==> src/rtl/demux_1x2_buffered_if.sv <==
`default_nettype none
// ============================================================================
// Module      : demux_1x2_buffered_if
// Description : Stream bundle for the 1:2 buffered demultiplexer. Carries
//               the upstream valid/data/ready handshake, the lane selection
//               controls and both downstream lane handshakes plus occupancy.
// Ports       : dataIn/validIn/readyIn  - upstream stream
//               selector/autoMode       - lane choice controls
//               dataOutN/validOutN/readyOutN, fillN - lane N stream + occupancy
// Revision    : 1.0 - initial release
// ============================================================================
interface demux_1x2_buffered_if #(
  parameter int WIDTH = 8,
  parameter int DEPTH = 4
);
  logic [WIDTH-1:0]         dataIn;
  logic                     validIn;
  logic                     readyIn;
  logic                     selector;
  logic                     autoMode;
  logic [WIDTH-1:0]         dataOut0;
  logic                     validOut0;
  logic                     readyOut0;
  logic [WIDTH-1:0]         dataOut1;
  logic                     validOut1;
  logic                     readyOut1;
  logic [$clog2(DEPTH):0]   fill0;
  logic [$clog2(DEPTH):0]   fill1;

  // Producer/consumer side (stimulus)
  modport master (
    output dataIn, validIn, selector, autoMode, readyOut0, readyOut1,
    input  readyIn, dataOut0, validOut0, dataOut1, validOut1, fill0, fill1
  );

  // Demultiplexer side
  modport slave (
    input  dataIn, validIn, selector, autoMode, readyOut0, readyOut1,
    output readyIn, dataOut0, validOut0, dataOut1, validOut1, fill0, fill1
  );
endinterface
`default_nettype wire

==> src/rtl/demux_1x2_buffered.sv <==
`default_nettype none
// ============================================================================
// Module      : demux_1x2_buffered
// Description : 1-to-2 stream demultiplexer. Each accepted input word is
//               written into the FIFO of the target lane; each lane drains
//               independently under its own ready. Target lane comes from
//               the selector input or from an internal burst ping-pong.
// Ports       : clk    - clock, rising edge
//               reset  - synchronous, active-low reset
//               bus    - demux_1x2_buffered_if.slave stream bundle
// Revision    : 1.0 - initial release
// ============================================================================
module demux_1x2_buffered #(
  parameter int WIDTH = 8,
  parameter int DEPTH = 4,   // power of two, >= 2
  parameter int BURST = 4    // >= 1
) (
  input  wire logic                clk,
  input  wire logic                reset,
  demux_1x2_buffered_if.slave      bus
);

  localparam int c_AW = $clog2(DEPTH);
  localparam int c_FW = c_AW + 1;
  localparam int c_BW = (BURST > 1) ? $clog2(BURST) : 1;

  localparam logic [c_BW-1:0] c_BURST_LAST = c_BW'(BURST - 1);
  localparam logic [c_BW-1:0] c_BURST_ONE  = c_BW'(1);
  localparam logic [c_FW-1:0] c_FULL       = c_FW'(DEPTH);
  localparam logic [c_FW-1:0] c_FILL_ONE   = c_FW'(1);
  localparam logic [c_AW-1:0] c_PTR_ONE    = c_AW'(1);

  logic              r_autoSel;
  logic [c_BW-1:0]   r_burstCnt;

  logic              w_tgt;
  logic              w_accept;
  logic [1:0]        w_full;
  logic [1:0]        w_push;
  logic [1:0]        w_pop;
  logic [1:0]        w_vld;
  logic [1:0]        w_rdyOut;
  logic [WIDTH-1:0]  w_head [2];
  logic [c_FW-1:0]   w_fill [2];

  assign w_tgt    = bus.autoMode ? r_autoSel : bus.selector;
  // Only the target lane's full flag gates input; a full lane being popped
  // this cycle still refuses the push (no pass-through).
  assign bus.readyIn = reset & ~w_full[w_tgt];
  assign w_accept    = bus.validIn & bus.readyIn;
  assign w_rdyOut    = {bus.readyOut1, bus.readyOut0};

  generate
    for (genvar n = 0; n < 2; n++) begin : g_lane
      logic [WIDTH-1:0] r_mem [DEPTH];
      logic [c_AW-1:0]  r_wp;
      logic [c_AW-1:0]  r_rp;
      logic [c_FW-1:0]  r_fill;

      assign w_full[n] = (r_fill == c_FULL);
      // Outputs are forced quiet while reset is held, even before the
      // first reset edge has cleared the pointers.
      assign w_vld[n]  = reset & (r_fill != '0);
      assign w_push[n] = w_accept & (w_tgt == 1'(n));
      assign w_pop[n]  = w_vld[n] & w_rdyOut[n];
      assign w_head[n] = w_vld[n] ? r_mem[r_rp] : '0;
      assign w_fill[n] = reset ? r_fill : '0;

      always_ff @(posedge clk) begin
        if (!reset) begin
          r_wp   <= '0;
          r_rp   <= '0;
          r_fill <= '0;
        end else begin
          if (w_push[n]) begin
            r_mem[r_wp] <= bus.dataIn;
            r_wp        <= r_wp + c_PTR_ONE;
          end
          if (w_pop[n]) begin
            r_rp <= r_rp + c_PTR_ONE;
          end
          case ({w_push[n], w_pop[n]})
            2'b10:   r_fill <= r_fill + c_FILL_ONE;
            2'b01:   r_fill <= r_fill - c_FILL_ONE;
            default: r_fill <= r_fill;
          endcase
        end
      end
    end
  endgenerate

  // Burst ping-pong: leaving auto mode rearms it so every entry starts on
  // lane 0 with a fresh burst. A full target lane stalls the stream rather
  // than letting the burst skip over it.
  always_ff @(posedge clk) begin
    if (!reset || !bus.autoMode) begin
      r_autoSel  <= 1'b0;
      r_burstCnt <= '0;
    end else if (w_accept) begin
      if (r_burstCnt == c_BURST_LAST) begin
        r_autoSel  <= ~r_autoSel;
        r_burstCnt <= '0;
      end else begin
        r_burstCnt <= r_burstCnt + c_BURST_ONE;
      end
    end
  end

  assign bus.dataOut0  = w_head[0];
  assign bus.validOut0 = w_vld[0];
  assign bus.fill0     = w_fill[0];
  assign bus.dataOut1  = w_head[1];
  assign bus.validOut1 = w_vld[1];
  assign bus.fill1     = w_fill[1];

endmodule
`default_nettype wire

==> src/flat_wrapper.sv <==
// flat-port wrapper written by rule: the top's interface ports become plain ports
module demux_1x2_buffered_flat 
#(
  parameter int WIDTH = 8,
  parameter int DEPTH = 4,                        
  parameter int BURST = 4           
)
  (clk, reset, bus_dataIn, bus_validIn, bus_selector, bus_autoMode, bus_readyOut0, bus_readyOut1, bus_readyIn, bus_dataOut0, bus_validOut0, bus_dataOut1, bus_validOut1, bus_fill0, bus_fill1);
  demux_1x2_buffered_if #(.WIDTH(WIDTH), .DEPTH(DEPTH)) bus_i ();
  input  wire logic clk;
  input  wire logic reset;
  input wire logic [$bits(bus_i.dataIn)-1:0] bus_dataIn;
  input wire logic [$bits(bus_i.validIn)-1:0] bus_validIn;
  input wire logic [$bits(bus_i.selector)-1:0] bus_selector;
  input wire logic [$bits(bus_i.autoMode)-1:0] bus_autoMode;
  input wire logic [$bits(bus_i.readyOut0)-1:0] bus_readyOut0;
  input wire logic [$bits(bus_i.readyOut1)-1:0] bus_readyOut1;
  output wire logic [$bits(bus_i.readyIn)-1:0] bus_readyIn;
  output wire logic [$bits(bus_i.dataOut0)-1:0] bus_dataOut0;
  output wire logic [$bits(bus_i.validOut0)-1:0] bus_validOut0;
  output wire logic [$bits(bus_i.dataOut1)-1:0] bus_dataOut1;
  output wire logic [$bits(bus_i.validOut1)-1:0] bus_validOut1;
  output wire logic [$bits(bus_i.fill0)-1:0] bus_fill0;
  output wire logic [$bits(bus_i.fill1)-1:0] bus_fill1;
  assign bus_i.dataIn = bus_dataIn;
  assign bus_i.validIn = bus_validIn;
  assign bus_i.selector = bus_selector;
  assign bus_i.autoMode = bus_autoMode;
  assign bus_i.readyOut0 = bus_readyOut0;
  assign bus_i.readyOut1 = bus_readyOut1;
  assign bus_readyIn = bus_i.readyIn;
  assign bus_dataOut0 = bus_i.dataOut0;
  assign bus_validOut0 = bus_i.validOut0;
  assign bus_dataOut1 = bus_i.dataOut1;
  assign bus_validOut1 = bus_i.validOut1;
  assign bus_fill0 = bus_i.fill0;
  assign bus_fill1 = bus_i.fill1;
  demux_1x2_buffered #(.WIDTH(WIDTH), .DEPTH(DEPTH), .BURST(BURST)) u_core (.clk(clk), .reset(reset), .bus(bus_i));
endmodule
==> config.mk <==
export PLATFORM = asap7
export DESIGN_NAME = demux_1x2_buffered_flat
export DESIGN_NICKNAME = d
export VERILOG_FILES = /design/src/rtl/demux_1x2_buffered_if.sv /design/src/rtl/demux_1x2_buffered.sv /design/src/flat_wrapper.sv
export SDC_FILE = /design/constraint.sdc
export NUM_CORES = 1
export LEC_CHECK = 0
export ABC_CLOCK_PERIOD_IN_PS = 240
export BUFFER_PORTS_ARGS = -buffer_cell BUFx2_ASAP7_75t_R
export CAP_MARGIN = 20
export CORE_MARGIN = 3
export CORE_UTILIZATION = 40
export CORNER = BC
export DETAILED_ROUTE_END_ITERATION = 8
export GPL_TIMING_DRIVEN = 1
export HOLD_SLACK_MARGIN = 2.0
export PLACE_DENSITY = 0.71
export SLEW_MARGIN = 5
export SYNTH_ARGS = -nofsm -noshare
export SYNTH_HDL_FRONTEND = slang
export SYNTH_SLANG_ARGS = --single-unit
==> constraint.sdc <==
# times in ps, capacitances in fF
create_clock -name clk -period 240 [get_ports clk]
set_clock_uncertainty 15 [all_clocks]
set_input_delay 36 -clock clk [delete_from_list [all_inputs] [get_ports clk]]
set_output_delay 36 -clock clk [all_outputs]
set_load 2 [all_outputs]
==> reports/metrics.cfg, run 1 <==
[yosys]
ys_warn_count = 1
syn-cell-area_sq_um = 62.5
synthArstFlopShare = 0
yosysTopAreaCell = DFFHQNx1
netlist_instances = 491
synth_cell_types = 33
synthesis.nets = 506
yosys-top-cells-area = DFFHQNx1, NAND2x1, OA21x2
syn_area_per_cell_sq_um = 0.127
synth_seq_area_share = 0.396
netlist_top_cells_count = DFFHQNx1, NAND2x1, INVx1
synth_seq_cells = 85
yosysMostFrequentCell = DFFHQNx1
ys.flop_type = DFFHQNx1
yosysTopAreaCellShare = 0.396

[global_route]
grt.overflow.total = 0
grt_pass1_vias = 4064
grt_max_degree = 33
grt_pass1_wl_mm = 1.98
groute.usage.overall = 0.0441

[drt]
num_vias = 4450
drtPass1Iterations = 3
drc = 0
viasPerCell = 6.89
drtIter0Drc = 117
routed_wl_mm = 1.25
final_antenna_net_count = 0
wl_per_cell_microns = 1.94

[placement]
gp_congestion = 0.534
dp_hpwl_microns = 884
portBuffers = 39
dpl_cell_area_sq_um = 66.1

[sta]
period_share = 0.995
setup_viol = 0
finalHoldViolCount = 0
hold_slack_ps = 5.74
fin_crit_ps = 239
slew_headroom = 0.717
tns_ps = 0
max_freq_mhz = 4190
final_max_slew_viol_count = 0
rsz0062_at_grt = yes
tightest_slew_ps = 90.5

[clock_network]
htree_levels = 3
clk_latency_ps = 48
root_buffer = BUFx4
cts_buffer_depth = 2
clk_pin_slew_ps = 19
cts_tree = done
clock-sinks = 85
cts_made_buffers = 9

[floorplan]
core_sq_um = 152
die_x_microns = 18.5
fp.dieArea_sq_um = 342
placementRows = 45
initial_core_util = 0.413
io_pins = 40
die_h_microns = 18.5

[layout]
fillers = 752
syn2layout_area_growth_pct = 12.1
nets = 566
drive_gt1_frac = 0.417
diodes = 0
fin_area_sq_um = 70.1

[setup_path]
cp-start-kind = flop
cp_data_required_time_ps = 189
max_stage_delay_ps = 40
cp_top_family = compound AO/OA/AOI/OAI gates
setup.worst_path.end_class = output pin
cp_cell_sequence = BUFx10, NAND2x1, OA211x2, OA21x2, BUFx6f
crit_type = reg2out
crit_fanout = 32
cp_num_buf_inv = 2
critPathArrivalTime_ps = 188
cp_slowest_cell = DFFHQNx1

[power_and_ir_drop]
p_total_mw = 1.24
p_per_area_nw_per_um2 = 17700
peakVddDrop_v = 0.00460
p_leak_nw = 48.0

[job]
drv_cap = 0

[hold_path]
min_path_type = in2reg

[run_status]
status = finished clean

## power breakdown
group	leakage, nW	internal [mW]	total [mW]	switching (mW)
Combinational	33.8	0.156	0.263	0.107
Clock	1.01	0.114	0.298	0.183
Sequential	13.2	0.631	0.680	0.0482
## cell usage in the layout, fill, tap and decap left out, types with 2 or more instances in the layout
cell type,Yosys,layout
AND2x4,2,4
INVx1,66,65
AOI21x1,13,13
BUFx2,16,43
DFFHQNx2,0,3
DFFHQNx1,85,82
AND3x1,31,31
BUFx10,0,2
OR5x1,3,3
AND2x2,16,14
NAND2x2,1,2
BUFx3,1,34
OA211x2,35,35
INVx3,0,4
NAND2x1,68,67
OR2x2,3,3
OAI21x1,6,6
BUFx4,0,10
OA21x2,55,55
AO21x1,29,28
AND4x1,2,2
AO31x2,3,3
OR4x1,13,12
AO21x2,9,10
NOR2x1,6,6
OR3x1,4,4
XNOR2x2,5,5
## flip-flops by register name, summed over array words and instances (netlist names), named ones only
register / flops
u_core.g_lane.r_mem: 64
u_core.g_lane.r_fill: 6
u_core.g_lane.r_rp: 4
u_core.g_lane.r_wp: 4
u_core.r_burstCnt: 2
u_core.r_autoSel: 1
## routing by layer
layer	wire length, microns	vias up	track usage
M6	0	0	0
M5	39	0	0.0145
M3	604	209	0.0861
M7	0	-	0
M2	485	2429	0.0960
M4	124	33	0.0173
M1	-	1779	-
## worst register-to-register path: cells and delay by family (launching register included)
family	cells	stage delay, ps
simple gates	2	57
buf+inv	3	57
flops	1	45
compound gates	2	29
## final timing paths
kind | from | to | slack (ps) | cells after the start
worst max-delay path | flop | bus_dataOut1[5] | 1 | 5
worst min-delay path | bus_readyOut0 | u_core.g_lane[0].r_fill[2]$_SDFFE_PN0P_ | 6 | 4
worst max register to register | u_core.g_lane[0].r_fill[2]$_SDFFE_PN0P_ | u_core.g_lane[0].r_mem[3][1]$_DFFE_PP_ | 28 | 7
worst min register to register | u_core.r_burstCnt[1]$_SDFFE_PP0P_ | u_core.r_burstCnt[1]$_SDFFE_PP0P_ | 21 | 1
## through the flow
| step | std cells | util | setup WS [ps] |
|---|---|---|---|
| 3_3_place_gp | 607 | 0.436 | 30.0 |
| 5_1_grt | 646 | 0.463 | -1.90 |
| 3_5_place_dp | 607 | 0.436 | 28.4 |
| 2_1_floorplan | 491 | - | 41.1 |
| 6_report | 646 | 0.463 | 1.28 |
| 4_1_cts | 639 | 0.455 | 0.417 |
## timing repair
item,4_1_cts,5_1_grt
hold buffers,11,0
hold endpoints to repair,37,0
setup buffers,5,6
resized for setup,13,17
setup endpoints to repair,17,17
pin swaps,1,1
cloned,0,1
## logic make-up after synthesis
kind of cell,share of synthesized area
buf+inv,0.0989
compound gates,0.268
xor+xnor,0.0128
flops,0.396
simple gates,0.224
## cell type report
cell class / instances / area (sq um) / share of cell area
Multi-Input combinational cell: 311 / 31.8 / 0.453
Sequential cell: 85 / 24.8 / 0.354
Timing Repair Buffer: 78 / 6.55 / 0.0934
Inverter: 66 / 2.90 / 0.0414
Tap cell: 90 / 2.62 / 0.0374
Clock buffer: 12 / 1.14 / 0.0162
Clock inverter: 4 / 0.292 / 0.00416
Note: power is estimated with default switching activity, not from simulation.
==> inputs of run 2 (changes only) <==
==> constraint.sdc (replaced) <==
# times in ps, capacitances in fF
create_clock -name clk -period 240 [get_ports clk]
set_clock_uncertainty 15 [all_clocks]
set_input_delay 12 -clock clk [delete_from_list [all_inputs] [get_ports clk]]
set_output_delay 12 -clock clk [all_outputs]
set_load 2 [all_outputs]
==> run 2 against run 1 <==
  * Non-clock buffer count increased by 24
  * Register-to-register slack about the same
  * Maximum frequency increased by 3.4%
  * Routed wire length grew 4.6%
  * Largest cell class unchanged
  * Critical endpoint is now bus_readyIn
  * Clock power up 10%
  * Largest power group unchanged
  * Hold slack got worse by 0.89 ps
  * Core utilization rose by 0.65 points
  * Global-route usage rose by 0.17 points
  * Combinational power up 6%
==> reports/metrics.cfg, run 2 (synthesis gave the netlist of run 1 again) <==
[run_status]
status = finished clean

[layout]
top_register = u_core.g_lane.r_mem
top_regs = u_core.g_lane.r_mem: 64 flops, u_core.g_lane.r_fill: 6 flops
final_common_cell = BUFx2
largest_register_ffs = 64
syn2layout_area_growth_pct = 13.7
instances_no_fill = 669
most-common-layout-cells = BUFx2, DFFHQNx1, NAND2x1, INVx1, OA21x2
diodes = 0
nets = 590
drive_gt1_frac = 0.430

[clock_network]
root_buffer = BUFx4
clk_pin_slew_ps = 20
clock-sinks = 85
cts_tree = done
cts_buffer_depth = 2
cts_setup_buffers = 0
clk_latency_ps = 48
cts_made_buffers = 9
htree_levels = 3

[global_route]
groute.usage.overall = 0.0458
grt_pass1_wl_mm = 2.03
grt.overflow.total = 0
grt_max_degree = 33
grt_pass1_vias = 4240

[setup_path]
critPathArrivalTime_ps = 204
cp_slowest_cell = DFFHQNx1
cp-start-kind = flop
max_stage_delay_ps = 42
crit_type = reg2out
crit_fanout = 9
setup.worst_path.end_class = output pin
cp_cell_sequence = INVx1, AND2x2, OR4x2, AND3x1, BUFx2
cp_data_required_time_ps = 213

[placement]
dp_cells = 603
place_ws_ps = 30.6
dp_hpwl_microns = 890
portBuffers = 39
gp_congestion = 0.539

[sta]
final_max_slew_viol_count = 0
setup_slack_ps = 9.16
setup_viol = 0
slew_headroom = 0.722
tns_ps = 0
fin_crit_ps = 231
tightest_slew_ps = 89.1
hold_slack_ps = 4.85
max_freq_mhz = 4330
rsz0062_at_grt = no
period_share = 0.962
finalHoldViolCount = 0

[job]
drv_cap = 0

[drt]
drtIter0Drc = 81
routed_wl_mm = 1.31
viasPerCell = 6.78
drtPass1Iterations = 2
wl_per_cell_microns = 1.96
final_antenna_net_count = 0
num_vias = 4534
drc = 0

[floorplan]
die_x_microns = 18.5
placementRows = 45
die_h_microns = 18.5
io_pins = 40
initial_core_util = 0.413
fp.dieArea_sq_um = 342
core_sq_um = 152

[power_and_ir_drop]
p_total_mw = 1.29
p_per_area_nw_per_um2 = 18100
p_leak_nw = 46.6
peakVddDrop_v = 0.00433

[hold_path]
min_path_type = in2reg

-- run 2: changes by cell type in the layout (fill, tap and decap cells not counted), moves of 3 or more --
| cell | change |
|---|---|
| BUFx2 | +47 |
| BUFx3 | -22 |
| DFFHQNx1 | +3 |
| DFFHQNx2 | -3 |
-- run 2: routing by layer --
| layer | up-vias | wire length, microns | track usage |
|---|---|---|---|
| M2 | 2435 | 488 | 0.0944 |
| M5 | 0 | 46 | 0.0168 |
| M3 | 233 | 643 | 0.0932 |
| M1 | 1826 | - | - |
| M7 | - | 0 | 0 |
| M4 | 40 | 135 | 0.0171 |
| M6 | 0 | 0 | 0 |
-- run 2: critical path, delay by kind of cell (launching register included) --
| family | cells | cell delay [ps] |
|---|---|---|
| buf+inv | 2 | 29 |
| flops | 1 | 42 |
| simple gates | 3 | 83 |
-- run 2: worst paths after layout --
| check | slack, ps | endpoint | startpoint | depth (start not counted) |
|---|---|---|---|---|
| max reg2reg | 27 | u_core.g_lane[0].r_mem[3][3]$_DFFE_PP_ | u_core.g_lane[0].r_fill[0]$_SDFFE_PN0P_ | 7 |
| min | 5 | u_core.g_lane[1].r_fill[2]$_SDFFE_PN0P_ | bus_readyOut1 | 6 |
| min reg2reg | 30 | flop | u_core.g_lane[1].r_rp[1]$_SDFFE_PN0P_ | 2 |
| max | 9 | bus_readyIn | u_core.r_autoSel$_SDFFE_PP0P_ | 5 |
-- run 2: cell type report --
cell class              count  area [sq um]
repair buffers            102          7.61
multi-input cells         311          31.6
well taps                  90          2.62
flip-flops and latches     85          24.8
inverters                  66          2.89
fillers                   754          80.5
clock inverters             3         0.219
clock buffers              12          1.39
-- run 2: report_power, final --
| part | internal, mW | leakage (nW) | switching (mW) |
|---|---|---|---|
| Combinational | 0.168 | 32.3 | 0.112 |
| Clock | 0.144 | 1.23 | 0.184 |
| Sequential | 0.631 | 13.1 | 0.0501 |
| Total | 0.943 | 46.6 | 0.346 |
-- run 2: repair_timing --
item | in CTS | in global routing
resized for setup | 0 | 1
hold buffers | 51 | 0
endpoints found under the hold margin | 83 | 0
setup endpoints to repair | 0 | 1
-- run 2: per-stage QoR --
stage,utilization,area [sq um]
after global placement,0.434,65.8
after floorplan,-,62.5
after detailed placement,0.434,65.8
after global routing,0.469,71.1
final,0.469,71.1
after CTS,0.469,71.1
